**src/rtl/morse_rx_stream.sv**
```systemverilog
// ============================================================================
// Module   : morse_rx_stream
// Purpose  : Morse receiver. Times the keyed signal in ce ticks, classifies
//            marks as dit/dah, decodes characters to ASCII and streams them
//            (plus a space on word gaps) through a valid/ready FIFO with a
//            sticky overflow flag.
// Revision : 1.0 - initial release
// ============================================================================
`default_nettype none

module morse_rx_stream #(
    parameter int CNT_W      = 16,
    parameter int MAX_LEN    = 6,
    parameter int FIFO_DEPTH = 8
) (
    input  logic                              clk,
    input  logic                              aclr,
    input  logic                              ce,
    input  logic [CNT_W-1:0]                  dit_time,
    input  logic [CNT_W-1:0]                  dah_time,
    input  logic [CNT_W-1:0]                  char_time,
    input  logic [CNT_W-1:0]                  word_time,
    input  logic [CNT_W-1:0]                  tol_time,
    input  logic                              signal,
    output logic [7:0]                        m_data,
    output logic                              m_err,
    output logic                              m_valid,
    input  logic                              m_ready,
    output logic [$clog2(FIFO_DEPTH+1)-1:0]   fifo_level,
    output logic                              ovf,
    input  logic                              ovf_clr,
    output logic                              busy
);

    localparam int LEN_W = $clog2(MAX_LEN + 1);
    localparam int PTR_W = $clog2(FIFO_DEPTH);
    localparam int LVL_W = $clog2(FIFO_DEPTH + 1);

    typedef enum logic [1:0] {
        S_IDLE  = 2'd0,
        S_MARK  = 2'd1,
        S_SPACE = 2'd2,
        S_WGAP  = 2'd3
    } state_t;

    state_t             state_q, state_d;
    logic               armed_q, armed_d;
    logic               sig_q, sig_d;
    logic [CNT_W-1:0]   cnt_q, cnt_d;
    logic [LEN_W-1:0]   len_q, len_d;
    logic [MAX_LEN-1:0] sym_q, sym_d;
    logic               err_q, err_d;
    logic               push_q, push_d;
    logic [7:0]         pdata_q, pdata_d;
    logic               perr_q, perr_d;

    logic [8:0]         mem_q [FIFO_DEPTH];
    logic [PTR_W-1:0]   wr_q, rd_q;
    logic [LVL_W-1:0]   count_q;
    logic               ovf_q;

    logic               dit_ok, dah_ok;
    logic [8:0]         dec;
    logic               full, pop, wr, drop;

    // Distance between two timing values, widened so nothing wraps.
    function automatic logic [CNT_W:0] absdiff(input logic [CNT_W-1:0] a,
                                               input logic [CNT_W-1:0] b);
        logic [CNT_W:0] ea, eb;
        ea = {1'b0, a};
        eb = {1'b0, b};
        return (ea >= eb) ? (ea - eb) : (eb - ea);
    endfunction

    // Symbol list (sym[0] sent first) to {unmapped, ascii}. The key is a
    // leading 1 followed by the symbols in send order, dah = 1.
    function automatic logic [8:0] decode(input logic [LEN_W-1:0]   n,
                                          input logic [MAX_LEN-1:0] s);
        logic [8:0] key;
        logic [7:0] ch;
        key = 9'd1;
        for (int i = 0; i < MAX_LEN; i++) begin
            if (i < int'(n)) key = {key[7:0], s[i]};
        end
        case (key)
            9'd5:  ch = "A";  9'd24: ch = "B";  9'd26: ch = "C";  9'd12: ch = "D";
            9'd2:  ch = "E";  9'd18: ch = "F";  9'd14: ch = "G";  9'd16: ch = "H";
            9'd4:  ch = "I";  9'd23: ch = "J";  9'd13: ch = "K";  9'd20: ch = "L";
            9'd7:  ch = "M";  9'd6:  ch = "N";  9'd15: ch = "O";  9'd22: ch = "P";
            9'd29: ch = "Q";  9'd10: ch = "R";  9'd8:  ch = "S";  9'd3:  ch = "T";
            9'd9:  ch = "U";  9'd17: ch = "V";  9'd11: ch = "W";  9'd25: ch = "X";
            9'd27: ch = "Y";  9'd28: ch = "Z";
            9'd63: ch = "0";  9'd47: ch = "1";  9'd39: ch = "2";  9'd35: ch = "3";
            9'd33: ch = "4";  9'd32: ch = "5";  9'd48: ch = "6";  9'd56: ch = "7";
            9'd60: ch = "8";  9'd62: ch = "9";
            default: ch = 8'h3F;
        endcase
        if (int'(n) > 5) ch = 8'h3F;
        return {(ch == 8'h3F), ch};
    endfunction

    assign dit_ok = absdiff(cnt_q, dit_time) <= {1'b0, tol_time};
    assign dah_ok = absdiff(cnt_q, dah_time) <= {1'b0, tol_time};
    assign dec    = decode(len_q, sym_q);

    // Level-run counter: restarts at 1 on a level change, saturates at all-ones.
    always_comb begin
        cnt_d = cnt_q;
        sig_d = sig_q;
        if (ce) begin
            sig_d = signal;
            if (signal != sig_q)          cnt_d = CNT_W'(1);
            else if (cnt_q != '1)         cnt_d = cnt_q + CNT_W'(1);
        end
    end

    // Receiver FSM: mark classification, character and word gap detection.
    always_comb begin
        state_d = state_q;
        armed_d = armed_q;
        len_d   = len_q;
        sym_d   = sym_q;
        err_d   = err_q;
        push_d  = 1'b0;
        pdata_d = pdata_q;
        perr_d  = perr_q;
        if (ce) begin
            case (state_q)
                S_IDLE: begin
                    // A mark only counts once a space has been seen first.
                    if (!signal) begin
                        armed_d = 1'b1;
                    end else if (armed_q) begin
                        armed_d = 1'b0;
                        state_d = S_MARK;
                    end
                end
                S_MARK: begin
                    if (!signal) begin
                        if (dit_ok || dah_ok) begin
                            if (int'(len_q) == MAX_LEN) begin
                                err_d = 1'b1;
                            end else begin
                                for (int i = 0; i < MAX_LEN; i++) begin
                                    if (i == int'(len_q)) sym_d[i] = ~dit_ok;
                                end
                                len_d = len_q + LEN_W'(1);
                            end
                        end else begin
                            err_d = 1'b1;
                        end
                        state_d = S_SPACE;
                    end
                end
                S_SPACE: begin
                    if (signal) begin
                        state_d = S_MARK;
                    end else if (cnt_d == char_time) begin
                        push_d  = 1'b1;
                        pdata_d = err_q ? 8'h2A : dec[7:0];
                        perr_d  = err_q | dec[8];
                        len_d   = '0;
                        sym_d   = '0;
                        err_d   = 1'b0;
                        state_d = S_WGAP;
                    end
                end
                default: begin
                    if (signal) begin
                        state_d = S_MARK;
                    end else if (cnt_d == word_time) begin
                        push_d  = 1'b1;
                        pdata_d = 8'h20;
                        perr_d  = 1'b0;
                        armed_d = 1'b1;
                        state_d = S_IDLE;
                    end
                end
            endcase
        end
    end

    // Receiver state registers.
    always_ff @(posedge clk or negedge aclr) begin
        if (!aclr) begin
            state_q <= S_IDLE;
            armed_q <= 1'b0;
            sig_q   <= 1'b0;
            cnt_q   <= '0;
            len_q   <= '0;
            sym_q   <= '0;
            err_q   <= 1'b0;
            push_q  <= 1'b0;
            pdata_q <= '0;
            perr_q  <= 1'b0;
        end else begin
            state_q <= state_d;
            armed_q <= armed_d;
            sig_q   <= sig_d;
            cnt_q   <= cnt_d;
            len_q   <= len_d;
            sym_q   <= sym_d;
            err_q   <= err_d;
            push_q  <= push_d;
            pdata_q <= pdata_d;
            perr_q  <= perr_d;
        end
    end

    // A full FIFO still accepts a push when the head leaves in the same cycle.
    assign full = (count_q == LVL_W'(FIFO_DEPTH));
    assign pop  = m_valid & m_ready;
    assign wr   = push_q & (~full | pop);
    assign drop = push_q & full & ~pop;

    // FIFO storage; contents are qualified by the pointers, so no reset needed.
    always_ff @(posedge clk) begin
        if (wr) mem_q[wr_q] <= {perr_q, pdata_q};
    end

    // FIFO pointers, occupancy and sticky overflow.
    always_ff @(posedge clk or negedge aclr) begin
        if (!aclr) begin
            wr_q    <= '0;
            rd_q    <= '0;
            count_q <= '0;
            ovf_q   <= 1'b0;
        end else begin
            if (wr)  wr_q <= wr_q + PTR_W'(1);
            if (pop) rd_q <= rd_q + PTR_W'(1);
            count_q <= count_q + LVL_W'(wr) - LVL_W'(pop);
            if (drop)         ovf_q <= 1'b1;
            else if (ovf_clr) ovf_q <= 1'b0;
        end
    end

    assign m_valid    = (count_q != '0);
    assign m_data     = m_valid ? mem_q[rd_q][7:0] : 8'h00;
    assign m_err      = m_valid ? mem_q[rd_q][8]   : 1'b0;
    assign fifo_level = count_q;
    assign ovf        = ovf_q;
    assign busy       = (state_q != S_IDLE);

endmodule

`default_nettype wire

```
**config.mk**
```make
export PLATFORM = asap7
export DESIGN_NAME = morse_rx_stream
export DESIGN_NICKNAME = d
export VERILOG_FILES = /design/src/rtl/morse_rx_stream.sv
export SDC_FILE = /design/constraint.sdc
export NUM_CORES = 1
export LEC_CHECK = 0
export BUFFER_PORTS_ARGS = -buffer_cell BUFx2_ASAP7_75t_R
export CORE_MARGIN = 1
export CORE_UTILIZATION = 31
export CORNER = BC
export CTS_BUF_LIST = BUFx16f_ASAP7_75t_R
export DETAILED_ROUTE_END_ITERATION = 12
export PLACE_DENSITY_LB_ADDON = 0.05
export SYNTH_ARGS = -nofsm -noshare
export SYNTH_HDL_FRONTEND = slang
export SYNTH_SLANG_ARGS = --single-unit
export TNS_END_PERCENT = 30
```
**constraint.sdc**
```tcl
# times in ps, capacitances in fF
create_clock -name clk -period 620 [get_ports clk]
set_input_delay 124 -clock clk [delete_from_list [all_inputs] [get_ports clk]]
set_output_delay 124 -clock clk [all_outputs]
set_load 2 [all_outputs]
```
* Word level (Yosys, flattened, before mapping)
Memories as Yosys holds them, arrays and structs flattened. Cells that the tools add are included.
Word-level totals: memories 2, bits in writable memories 72, ROM bits 448, bits in registers 51, word-level logic and storage cells 180
Memory list:
- (name not given) | depth 64, width 7, read ports 1, clocked after memory_dff 0, write ports 0, RTL line 85 | case (key)
- mem_q | depth 8, width 9, read ports 1, clocked after memory_dff 0, write ports 1, RTL line 57 | logic [8:0] mem_q [FIFO_DEPTH];
Cells by class: bitwise gates (word level) 12, reductions and logical operators 24, eq/ne operators 30, $add $sub $neg 10, muxes and demuxes 72, magnitude comparators 11
Operators with widths (count):
- $sub 16x16->17 | 4
- $mux 8 | 8
- $mux 16 | 3
- $reduce_and 8->1 | 6
- $mux 9 | 5
- $le 17x16->1 | 2
- $mux 17 | 2
- $eq 16x16->1 | 2
- $ge 16x16->1 | 2
- $mux 6 | 5
- $mux 1 | 28
- $ne 2x2->1 const B | 13
- $add 16x1->16 const B | 1
- $mux 2 | 8
- $ne 16x16->1 const B | 1
- $pmux 8 s2 | 1
- $mux 3 | 5
- $eq 3x3->1 const A | 4
- $pmux 6 s2 | 1
- $reduce_and 6->1 | 2
- $reduce_bool 2->1 | 5
- $add 3x1->3 const B | 3
- $eq 8x6->1 const B | 1
- $pmux 1 s2 | 4
- 27 further kinds | 43

* Longest topological paths before layout
Gate-level depths: netlist (run 1).
depth after elaboration 15, depth in mapped cells 19, mapped depth without buffers 16

* Worst setup path after synthesis (run 1)
No wires, ideal clock.
kind input to register, start input port dit_time[0], end register len_q[1], setup slack 99.6 ps, stages 17, arrival 505.7 ps, setup time 14.7 ps, cells stage by stage OR2x2 FAx1 INVx1 OA221x2 AO32x2 AO21x1 OR4x1 OA211x2 AO32x1 OR5x1 NOR2x1 OA21x2 AO32x1 BUFx6f AO211x2 AND5x1 AO211x2
On the way: cells in the longest elaborated chain, start to end 6, elaborated cells between the ends (all ways) 8
Ends and longest elaborated chain:
- start, declared | RTL line 19 | input logic [CNT_W-1:0] dit_time,
- $sub 16x16->17 / $ge 16x16->1 (equally long branches) | RTL line 72 | return (ea >= eb) ? (ea - eb) : (eb - ea);
- $mux 17 * | RTL line 72
- $le 17x16->1 * | RTL line 102 | assign dit_ok = absdiff(cnt_q, dit_time) <= {1'b0, tol_time};
- $logic_or 1x1->1 * | RTL line 140 | if (dit_ok || dah_ok) begin
- $ne 2x2->1 (no line) *
- $reduce_and 7->1 (no line) *
- end signal, assigned | RTL line 201 | len_q <= len_d;
- end, declared | RTL line 50 | logic [LEN_W-1:0] len_q, len_d;
Mark *: on every way between the ends. The rest lies on a longest branch, timed or not. A chain may end at the register's enable or synchronous reset.

* Final worst setup path (run 1)
start register cnt_q[1], end register len_q[1]
On the way: cells in the longest elaborated chain, start to end 7, elaborated cells between the ends (all ways) 20
Ends and longest elaborated chain:
- start, declared | RTL line 49 | logic [CNT_W-1:0] cnt_q, cnt_d;
- start signal, assigned | RTL line 200 | cnt_q <= cnt_d;
- parallel branches: the longest is 6 deep, another holds $sub 16x16->17
- $reduce_and 7->1 (no line) *
Mark *: on every way between the ends.

==> results of run 1 <==
synthesized netlist by cell type, types with 7 or more instances:
| cell type | instances |
|---|---|
| AO32x1 | 18 |
| BUFx4f | 11 |
| AO211x2 | 9 |
| NOR3x1 | 10 |
| AND4x1 | 30 |
| DFFHQNx1 | 64 |
| BUFx6f | 14 |
| OR2x2 | 49 |
| AND3x1 | 88 |
| DFFASRHQNx1 | 50 |
| OA31x2 | 7 |
| OA211x2 | 66 |
| NAND3x1 | 9 |
| OR5x1 | 8 |
| BUFx3 | 10 |
| XNOR2x2 | 74 |
| MAJx2 | 36 |
| OR4x1 | 30 |
| AO21x1 | 86 |
| NAND2x1 | 139 |
| XOR2x2 | 42 |
| AOI21x1 | 63 |
| AND5x1 | 7 |
| INVx1 | 120 |
| OAI22x1 | 9 |
| AO221x1 | 25 |
| NOR2x1 | 43 |
| OA21x2 | 88 |
| OR3x1 | 65 |
| OAI21x1 | 27 |
| AND2x2 | 97 |
| BUFx2 | 78 |
worst min path at each step:
stage | endpoint | slack, ps | cells past startpoint
2_1_floorplan | mem_q[3][0]$_DFFE_PP_ | 35 | 1
3_3_place_gp | mem_q[3][3]$_DFFE_PP_ | 36 | 1
3_5_place_dp | mem_q[3][5]$_DFFE_PP_ | 36 | 1
4_1_cts | mem_q[7][5]$_DFFE_PP_ | 36 | 1
5_1_grt | mem_q[7][5]$_DFFE_PP_ | 37 | 1
6_report | mem_q[3][5]$_DFFE_PP_ | 36 | 1
cell families (layout without fill, tap and decap cells):
group	Yosys count	count (layout)	share of synthesized area, %
other	2	51	0.04679
xor gates and xnor gates	123	123	10.61
and+or+nand+nor	593	593	29.61
AOI/OAI and AO/OA	443	443	28.58
DFF	114	114	20.12
buffers and inverters	234	264	8.189
adders and majority gates	39	39	2.854
critical path: stages, from the launching register on:
cell	delay (ps)
DFFASRHQNx1	38
BUFx3	27
INVx1	28
FAx1	34
OA211x2	41
OR5x1	42
AO21x1	23
AOI21x1	11
OAI22x1	9
OA211x2	35
AO32x1	27
OR5x1	40
NOR2x1	10
OA21x2	17
AO32x1	37
AO211x2	36
AND5x1	32
AO211x2	17
stage by stage:
step           area, um^2  hold slack (ps)
2_1_floorplan       189.1            35.17
3_3_place_gp        192.7            35.89
3_5_place_dp        192.7            36.26
4_1_cts             199.8            36.48
5_1_grt             199.8            37.24
6_report            199.8            36.17
state kept, by name (all words and copies together), names as in the netlist:
register    count
armed_q         1
cnt_q          16
err_q           1
fifo_level      4
len_q           3
mem_q          64
ovf             1
pdata_q         7
perr_q          1
push_q          1
rd_q            3
sig_q           1
state_q         2
sym_q           6
wr_q            3
power by group:
group          total (W)  internal [W]  switching, W
clock           0.000453      0.000297      0.000156
sequential      0.000530      0.000398      0.000132
combinational    0.00108      0.000557      0.000518
total            0.00206       0.00125      0.000806
metal layers:
metal	track usage [%]	routed length, um
M2	21.41	2301
M5	1.311	80
M4	1.858	262
M6	0	0
M3	17.10	2458
M7	0	0
area by class of cell:
| class | count | area [um^2] |
|---|---|---|
| clock buffer | 19 | 6.094 |
| clock inverter | 12 | 0.9623 |
| fill | 2977 | 396.0 |
| inverter | 120 | 5.249 |
| multi-input combinational | 1198 | 133.9 |
| sequential | 114 | 37.62 |
| tap | 180 | 5.249 |
| tie | 51 | 2.231 |
| timing repair buffer | 113 | 8.427 |
==> results.txt, run 1 <==
The flow ran to the end, and the final reports show no timing, DRC or antenna violations. For this run, the total global-route usage over all layers was measured as 8.601%. The root buffer cell chosen for the clock tree is BUFx16f. The overall power consumption is 0.002058 W. The starting density of the core is 31.38%. The post-synthesis instance area is 186.9 um^2. The worst setup path is captured at a register.

The post-route non-filler standard cell count came out at 1807. The sequential cell area fraction in the yosys report came out at 20.12%. Once routing completed, OpenROAD measured the worst setup slack at 67.91 ps. The clock tree from TritonCTS is done. The number of gates resized after CTS came out at 0. Across the run, the number of max-cap violations was 0.

For this run, the number of Yosys warnings is 1. The peak supply drop came out at 3.915 mV. The via count of the first global-routing pass is 12830. The number of endpoints with negative hold slack in the final report came out at 0. The data arrival time of the worst path is 580 ps.

The detailed router placed 14390 vias in this run. The clock period minus worst slack is 552.1 ps. The worst hold path begins at mem_q[3][5]$_DFFE_PP_. The number of nets at the end of the flow is 1704. The share of flip-flops with an asynchronous set or reset after synthesis is 43.86%. The clock latency of the later-clocked register in the worst-skew pair came out at 67 ps.

Measured along the x axis, the die boundary spans 26.56 um. The via count normalized by instance count is 7.962. The internal reg-to-reg setup slack is 68 ps. The final-layout setup total negative slack came out at 0 ps. The worst register-to-register path begins at cnt_q[1]$_DFF_PN0_.

The mean routed wirelength per cell is 2.824 um. In this run the number of H-tree levels came out at 4. The count of unique library cells instantiated by Yosys came out at 56. Power spread over the standard cell area amounts to 10300 nW/um^2. The antenna cell count is 0. The worst setup path category is reg2reg. The number of cells after detailed placement is 1776. Ranked by total cell area, the synthesized netlist is headed by DFFASRHQNx1 (10%), DFFHQNx1 (10%), NAND2x1 (6.5%). The critical path starts at cnt_q[1]$_DFF_PN0_. The number of buffers on the longest clock path is 2. The worst register-to-register path ends at len_q[1]$_DFFE_PN0P_. The number of max-slew violations in the final report is 0. Based on the critical path, the design can be clocked at up to 1811 MHz. After detailed routing, the total wire length is 5103 um. The HPWL after detailed placement is 4034 um. Leaving out fill and tap cells, the most frequent cells in the layout are NAND2x1 (139), INVx1 (121), BUFx2 (100). The post-route clock skew came out at 25.71 ps. Clock-pin slew was measured on the worst setup and hold paths at 10 ps. The largest net degree at the start of global routing is 67. Of the available clock period, the critical path in the final layout requires 89.05%. The cell row count is 90. Setup repair after global routing left no endpoint under its margin. The die height is 26.56 um. The number of clock buffers added by TritonCTS is 17. The setup slack at placement is 45.38 ps. For the worst setup path, the data required time is 648 ps.

The detail route stage leaves a number of antenna-violating nets equal to 0. Cells fill 33.53% of the core in the end. STA classifies the critical path startpoint as a register.

The most area-hungry cell type in the Yosys netlist is DFFASRHQNx1. The global-route congestion overflow total is 0. The first routing iteration left 330 violations. Of all nets on the critical path, the largest fanout is 20. The worst hold path belongs to the class reg2reg. The top flip-flop cell by instance count after synthesis is DFFHQNx1. The area of the core region is 595.7 um^2. In this run the static leakage power is 135.4 nW. The total die area came out at 705.3 um^2. The proportion of netlist area held by the largest area contributor is 10.14%. The number of failing setup endpoints in the final timing report came out at 0.

The first-pass iteration count of the detailed router is 4. The library cell used most frequently in the layout, excluding fill and tap cells, is NAND2x1. The mean area per synthesized cell came out at 0.1208 um^2. The instance count of the mapped netlist came out at 1548. The count of buffers inserted at the top-level ports is 100. The detailed-route DRC error count is 0. The sink count of the clock tree came out at 114. The I/O pin count came out at 102.

The cell depth of the worst flop-to-flop path came out at 17. The critical path ends at len_q[1]$_DFFE_PN0P_. From synthesis to final layout, the design area changed by 6.855%. In this run the tightest slew margin relative to its limit is 30.03%.

The congestion estimate from routability-driven global placement came to 0.5862. Buffers added to address setup during post-CTS repair amount to 0. The proportion of layout cells with a drive suffix above 1 came out at 40.07%. The wire length of the first global-routing pass is 7535 um. Buffers inserted to repair hold after CTS numbered 0. The post-synthesis sequential element count is 114. The actual transition at the worst max-transition pin came out at 223.9 ps.
Power figures use the tool's default switching activity.
==> run 2: changes to the inputs <==
Settings changed: ABC_AREA set to 1, CORE_MARGIN 1 to 1.5.
==> results.txt, run 2 <==
The total die area came out at 831.8 um^2 (+18%). The number of buffers inserted by hold repair at cts was 0 (unchanged). The post-synthesis instance area came out at 207.0 um^2 (+11%). The reg-to-reg startpoint is cnt_q[7]$_DFF_PN0_.

The number of flip-flops in the largest register came out at 64 (unchanged). The root buffer cell chosen for the clock tree is BUFx16f. The global-route congestion overflow total is 0 (unchanged). The M4 routed wirelength was 204 um (-22%). The worst hold path depth came out at 1 (unchanged).

The I/O pin count is 102 (unchanged). The instance count of the mapped netlist came out at 1847 (+19%). Summed over all instances, the cell type with the most area after synthesis is OAI21x1. The count of unique library cells instantiated by Yosys was 46 (-18%).

The wire length of the first global-routing pass is 7848 um (+4.2%). The antenna cell count is 0 (unchanged). The number of max-slew violations in the final report is 0 (unchanged).

The first-pass iteration count of the detailed router is 2 (-2). The post-route clock skew was 12.68 ps (-13.03 ps). The post-route non-filler standard cell count came out at 2213 (+22%). The number of max-cap violations came to 0 (unchanged).

The clock power share was 21.0% (-1.0 points). The via count of the first global-routing pass came to 14040 (+9.4%). The worst hold path belongs to the class reg2reg. The part of the total power dissipated in combinational logic is 57.9% (+5.7 points). The clock period minus worst slack was 522.5 ps (-29.61 ps). The mean area per synthesized cell is 0.1121 um^2 (-7.2%). The clock tree from TritonCTS is done. The peak supply drop came out at 3.826 mV (-2.3%). The M3 wire length is 2734 um (+11%). The area of the core region is 662.1 um^2 (+11%). The count of synthesis-stage warnings from yosys is 1 (unchanged). Among all cell types in the netlist, the one instantiated most often is NOR2x1. The maximum achievable frequency was 1914 MHz (+5.7%). The number of cells after detailed placement came out at 2181 (+23%). The total wire length was 5184 um (+1.6%). The count of buffers inserted at the top-level ports came out at 100 (unchanged). The proportion of total power due to net switching came out at 46.28% (+7.1 points). The number of gates resized after CTS is 0 (unchanged).

The largest register by flop count is mem_q. The post-route M2 wirelength came out at 2131 um (-7.4%). Leaving out fill and tap cells, the most frequent cell in the layout is NOR2x1.

The detailed-route DRC error count was 0 (unchanged). The flow ran to the end, and the final reports show no timing, DRC or antenna violations. In the final layout, the registers with the most flip-flops are mem_q: 64 flops, cnt_q: 16 flops, pdata_q: 7 flops. STA classifies the critical path startpoint as a primary input. The number of endpoints with negative hold slack in the final report came out at 0 (unchanged). The setup fix buffers added after clock tree synthesis came out at 0 (unchanged). The clock-pin slew of the registers on the worst-case setup and hold paths is 9 ps (about the same). The largest net degree at the start of global routing was 51 (-24%). The die height came out at 28.84 um (+8.6%). The total number of vias came to 15110 (+5.0%). The number of buffers on the longest clock path is 2 (unchanged). The sequential cell area fraction in the yosys report came out at 18.17% (-2.0 points).

The switching power is 0.0009739 W (+21%). Setup repair after global routing left no endpoint under its margin. The final-layout setup total negative slack is 0 ps (unchanged). The required time of the critical path came out at 650 ps (+2 ps). The proportion of netlist area held by the largest area contributor is 11.83% (+1.7 points). The starting density of the core was 31.27% (-0.11 points).

The share of flip-flops with an asynchronous set or reset after synthesis came out at 43.86% (unchanged). The cell row count is 95 (+5.6%). The library cells used most frequently in the layout, excluding fill and tap cells, are NOR2x1 (277), INVx1 (257), OAI21x1 (210). The number of nets still failing antenna checks after routing came out at 0 (unchanged). The normalized max-slew margin came to 30.71% (+0.68 points). The clock latency of the later-clocked register in the worst-skew pair came out at 55 ps (-12 ps).

The power density relative to cell area is 9325 nW/um^2 (-9.5%). The data arrival time of the worst path came out at 553 ps (-28 ps). The final worst-path cycle share is 84.27% (-4.8 points). The total track usage is 7.524% (-1.1 points). The sink count of the clock tree is 114 (unchanged). The final core area utilization was 34.08% (+0.55 points). The post-synthesis sequential element count is 114 (unchanged). The number of failing setup endpoints in the final timing report is 0 (unchanged). The leakage power came out at 133.2 nW (-1.6%). The die boundary width came out at 28.84 um (+8.6%). The via count normalized by instance count came out at 6.828 (-14%).

The total of fill cells in the finished design was 3470 (+17%). Sorting the synthesized cells by how often they occur yields NOR2x1 (277), INVx1 (256), OAI21x1 (210), NAND2x1 (201), AOI21x1 (195). The setup path with the least slack is of type in2reg. The number of nets at the end of the flow was 2051 (+20%). The mean routed wirelength per cell came out at 2.343 um (-17%).

By area the synthesized netlist is led by OAI21x1 (12%), NOR2x1 (12%), AOI21x1 (11%). From synthesis to final layout, the design area changed by 9.001%. Tracing the worst setup path back leads to its startpoint at dah_time[10]. The worst hold path begins at pdata_q[2]$_DFFE_PN0P_.

The number of design-rule violations left by the first detailed-router iteration came out at 157 (-52%). The proportion of layout cells with a drive suffix above 1 is 19.19% (-21 points). The actual transition at the worst max-transition pin is 221.7 ps (-2.174 ps). Among all flip-flop cells after synthesis, the most frequent one is DFFHQNx1. The internal cell power is 0.001130 W (-9.7%). The critical-path maximum fanout was 19 (-5.0%). The maximum level of the CTS H-tree is 4 (unchanged).

The HPWL reported at the end of detailed placement is 4436 um (+10%). The total CTS buffers is 17 (unchanged). STA classifies the critical path endpoint as a register.

The final weighted congestion in routability-driven placement came out at 0.5607 (-4.4%). The cell depth of the worst flop-to-flop path came out at 23 (+6). The proportion of power drawn by flip-flops and latches was 21.0% (-4.7 points).
## run 2: cell types whose count changed in the layout (fill, tap and decap cells not counted), sizes merged, moves of 69 or more
cell,previous run,this run
NOR2,43,299
OAI21,27,210
INV,132,283
AOI21,63,195
NAND2,139,224
OR3,72,3
## run 2: routing by layer
metal / share of wire (%) / GRT usage, % / vias to the layer above
M1: - / - / 6191
M2: 41 / 16.61 / 8417
M3: 53 / 16.63 / 410
M4: 3.9 / 1.476 / 92
M5: 2.2 / 1.456 / 0
M6: 0 / 0 / 0
M7: 0 / 0 / -
## run 2: final cells by class
| cell class | count | area (um^2) | area share (%) |
|---|---|---|---|
| multi-input cells | 1396 | 151.1 | 66.96 |
| clock buffers | 18 | 5.774 | 2.559 |
| clock inverters | 14 | 1.662 | 0.7366 |
| inverters | 271 | 12.07 | 5.350 |
| well taps | 238 | 6.940 | 3.076 |
| tie cells | 51 | 2.231 | 0.9886 |
| repair buffers | 111 | 8.252 | 3.657 |
| flip-flops and latches | 114 | 37.62 | 16.67 |
## run 2: stage by stage
stage                     worst slack, ps  total power [W]  instance area, um^2  hold slack (ps)
final                               97.52         0.002104                225.6            38.53
after floorplan                     133.7         0.001501                209.2            36.21
after global routing                80.44         0.002192                225.6            40.35
after detailed placement            52.38         0.001679                218.2            39.04
after CTS                           100.6         0.002124                225.6            39.22
after global placement              57.35         0.001680                218.2            38.36
## run 2: path summary, 6_finish.rpt
path	end	slack, ps
min	pdata_q[2]$_DFFE_PN0P_	39
max	len_q[2]$_DFFE_PN0P_	98
max reg2reg	len_q[2]$_DFFE_PN0P_	104
max in group asynchronous	cnt_q[1]$_DFF_PN0_	462
min in group asynchronous	pdata_q[4]$_DFFE_PN0P_	102
min reg2reg	pdata_q[2]$_DFFE_PN0P_	39
## run 2: power groups by stage
stage               clock network [W]  registers, W  logic [W]
floorplan                           0      0.000412    0.00109
finish                       0.000442      0.000442    0.00122
global placement                    0      0.000452    0.00123
detailed placement                  0      0.000452    0.00123
CTS                          0.000449      0.000445    0.00123
global route                 0.000459      0.000449    0.00128
## run 2: logic make-up after synthesis
kind of cell | after synthesis | synth area share (%)
flip-flops | 114 | 18.17
AO/OA/AOI/OAI | 626 | 33.50
buffers and inverters | 335 | 8.797
AND/OR/NAND/NOR | 699 | 33.92
adder cells (fa/ha/maj) | 3 | 0.2958
other | 2 | 0.04226
XOR/XNOR | 68 | 5.275
## run 2: critical path, stage by stage
cell and delay (ps):
BUFx2 13, NOR2x1 17, NOR2x1 30, AND2x2 28, AND2x4 18, NAND2x1 12, INVx1 16, NAND2x2 15
BUFx3 35, NAND3x1 22, AOI21x1 14, OAI21x1 12, NAND2x1 11, NOR2x1 16, NAND2x2 18, INVx1 13
NAND3x1 17, NOR2x1 11, AOI21x1 11, NAND2x1 11, AOI21x1 30, BUFx3 30, NAND2x2 8, OAI21x1 6
==> run 3: changes to the inputs <==
Clock period 620 ps to 460 ps, I/O delays scaled along.
==> results.txt, run 3 (same netlist as run 2, synthesis figures left out) <==
The data arrival time of the worst path came out at 470 ps (-83 ps). The number of max-cap violations came out at 0 (unchanged). The total of fill cells in the finished design is 3545 (+2.2%). The number of endpoints with negative hold slack in the final report was 0 (unchanged). The maximum level of the CTS H-tree came out at 4 (unchanged). The worst setup path is of the reg2reg kind. The number of gates resized after CTS is 0 (unchanged). The number of flip-flops in the largest register came out at 64 (unchanged). Leaving out fill and tap cells, the most frequent cells in the layout are NOR2x1 (277), INVx1 (257), OAI21x1 (210). The class of the most critical hold timing path is reg2reg. The number of max-slew violations in the final report came to 0 (unchanged). The setup slack at placement came out at -2.782 ps (-55.16 ps). The normalized max-slew margin is 32.10% (+1.4 points). The total die area is 831.8 um^2 (unchanged). The peak supply drop is 5.626 mV (+47%). The post-route non-filler standard cell count came out at 2394 (+8.2%). TritonCTS built the clock tree. The mean routed wirelength per cell was 2.203 um (-6.0%). The number of cells after detailed placement came out at 2360 (+8.2%). The final non-filler cell area is 242.2 um^2 (+7.3%). The via count normalized by instance count came to 6.588 (-3.5%). The I/O pin count is 102 (unchanged). The wire length of the first global-routing pass came out at 8144 um (+3.8%).

The final weighted congestion in routability-driven placement is 0.5680 (+1.3%). The largest net degree at the start of global routing is 51 (unchanged). The total CTS buffers came out at 17 (unchanged).

The number of failing setup endpoints in the final timing report is 0 (unchanged). The power density relative to cell area was 12040 nW/um^2 (+29%). The count of buffers inserted at the top-level ports came out at 100 (unchanged). The clock latency of the later-clocked register in the worst-skew pair came out at 54 ps (about the same).

The total track usage is 7.794% (+0.27 points). The HPWL reported at the end of detailed placement came out at 4590 um (+3.5%). The worst setup path is captured at a register. Dividing the final minimum period by the clock period gives 95.41%. The cell row count is 95 (unchanged). The number of design-rule violations left by the first detailed-router iteration was 236 (+50%). The library cell used most frequently in the layout, excluding fill and tap cells, is NOR2x1.

Static timing analysis puts the maximum clock frequency at 2279 MHz. The worst-case setup margin in the final layout was 21.14 ps (-76.39 ps). The overall power consumption is 0.002916 W (+39%). The number of nets still failing antenna checks after routing is 0 (unchanged). The critical-path maximum fanout is 6 (-13). The largest registers in the layout are mem_q: 64 flops, cnt_q: 16 flops, pdata_q: 7 flops. The worst path needs 438.9 ps of the cycle, external delays included. The detailed-route DRC error count came out at 0 (unchanged). The hold slack is 39.49 ps (+0.9603 ps).

The worst setup path is launched from a register. The via count of the first global-routing pass was 14950 (+6.5%). Clock tree synthesis selected as its root buffer the cell BUFx16f. The die height came out at 28.84 um (unchanged). The required time of the critical path is 491 ps (-159 ps). The global-route congestion overflow total came to 0 (unchanged). Setup repair after global routing could not meet its margin everywhere. The synthesis-to-layout area growth is 17.00%. The total wire length is 5274 um (+1.7%). The proportion of layout cells with a drive suffix above 1 is 25.97% (+6.8 points). The run finished with clean final reports. The die boundary width came out at 28.84 um (unchanged). The clock-pin slew of the registers on the worst-case setup and hold paths was 9 ps (about the same). More flip-flops sit in one register than any other, and that register is mem_q. The post-route M2 wirelength came out at 2202 um (+3.3%). The number of nets at the end of the flow is 2233 (+8.9%). The area of the core region was 662.1 um^2 (unchanged). The total number of vias is 15770 (+4.4%).

The number of buffers on the longest clock path came out at 2 (unchanged). The antenna cell count is 0 (unchanged). The leakage power is 153.0 nW (+15%). The starting density of the core is 31.27% (unchanged). The detailed router used layers up to and including M5. The placed standard-cell area is 234.9 um^2 (+7.6%). The actual transition at the worst max-transition pin came out at 217.3 ps (-4.446 ps). The sink count of the clock tree is 114 (unchanged). The first-pass iteration count of the detailed router came out at 4 (+2). The M3 wire length came out at 2773 um (+1.4%).

The post-route clock skew is 10.25 ps (-2.429 ps). The M4 routed wirelength came out at 185 um (-9.3%).
run 3: where the power goes:
| group | total [W] | switching, W | internal (W) | leakage [nW] |
|---|---|---|---|---|
| sequential | 0.000583 | 0.0000940 | 0.000489 | 13.7 |
| clock | 0.000598 | 0.000207 | 0.000391 | 6.85 |
| combinational | 0.00174 | 0.00101 | 0.000722 | 132 |
| total | 0.00292 | 0.00131 | 0.00160 | 153 |
run 3: final timing paths:
| path | startpoint | end | slack [ps] | cells past startpoint |
|---|---|---|---|---|
| max | cnt_q[11]$_DFF_PN0_ | sym_q[2]$_DFFE_PN0P_ | 21 | 19 |
| min | ovf$_DFFE_PN0P_ | ovf$_DFFE_PN0P_ | 39 | 1 |
| max reg2reg | cnt_q[11]$_DFF_PN0_ | sym_q[2]$_DFFE_PN0P_ | 21 | 19 |
| min reg2reg | ovf$_DFFE_PN0P_ | ovf$_DFFE_PN0P_ | 39 | 1 |
| max in group asynchronous | aclr | cnt_q[9]$_DFF_PN0_ | 337 | 1 |
| min in group asynchronous | aclr | pdata_q[4]$_DFFE_PN0P_ | 77 | 1 |
run 3: final cells by class:
| type | instances | area, um^2 | share of cell area (%) |
|---|---|---|---|
| clock buffer | 19 | 6.094 | 2.516 |
| clock inverter | 12 | 0.9331 | 0.3853 |
| inverter | 271 | 12.07 | 4.984 |
| multi-input combinational | 1396 | 151.1 | 62.38 |
| sequential | 114 | 37.62 | 15.53 |
| tap | 238 | 6.940 | 2.865 |
| tie | 51 | 2.231 | 0.9210 |
| timing repair buffer | 293 | 25.22 | 10.41 |
run 3: through the flow:
stage,setup TNS (ps),utilization (%)
finish,0,36.58
global route,-0.03653,36.58
CTS,0,36.53
detailed placement,-9.402,35.47
global placement,-10.31,35.47
floorplan,0,-
run 3: timing repair:
action	in CTS	in global routing
setup buffers	0	3
hold buffers	0	0
setup endpoints to repair	0	9
hold endpoints to repair	0	0
run 3: layer usage:
metal  vias up  GRT usage, %
M1        6555             -
M6           0             0
M4          92         1.563
M3         388         16.98
M5           0         1.470
M7           -             0
M2        8736         17.50
run 3: critical path: stages (launching register included):
cell	delay, ps
DFFASRHQNx1	61
BUFx3	28
NOR2x1	12
AND2x2	18
AND2x2	15
AOI21x1	21
NAND2x1	26
XOR2x2	26
NOR2x1	14
XNOR2x2	28
NAND2x1	8
NOR2x1	9
NAND3x1	20
OAI21x1	17
NAND3x1	29
NOR2x1	20
AOI21x1	17
BUFx6f	18
OAI21x1	10
NAND2x2	10
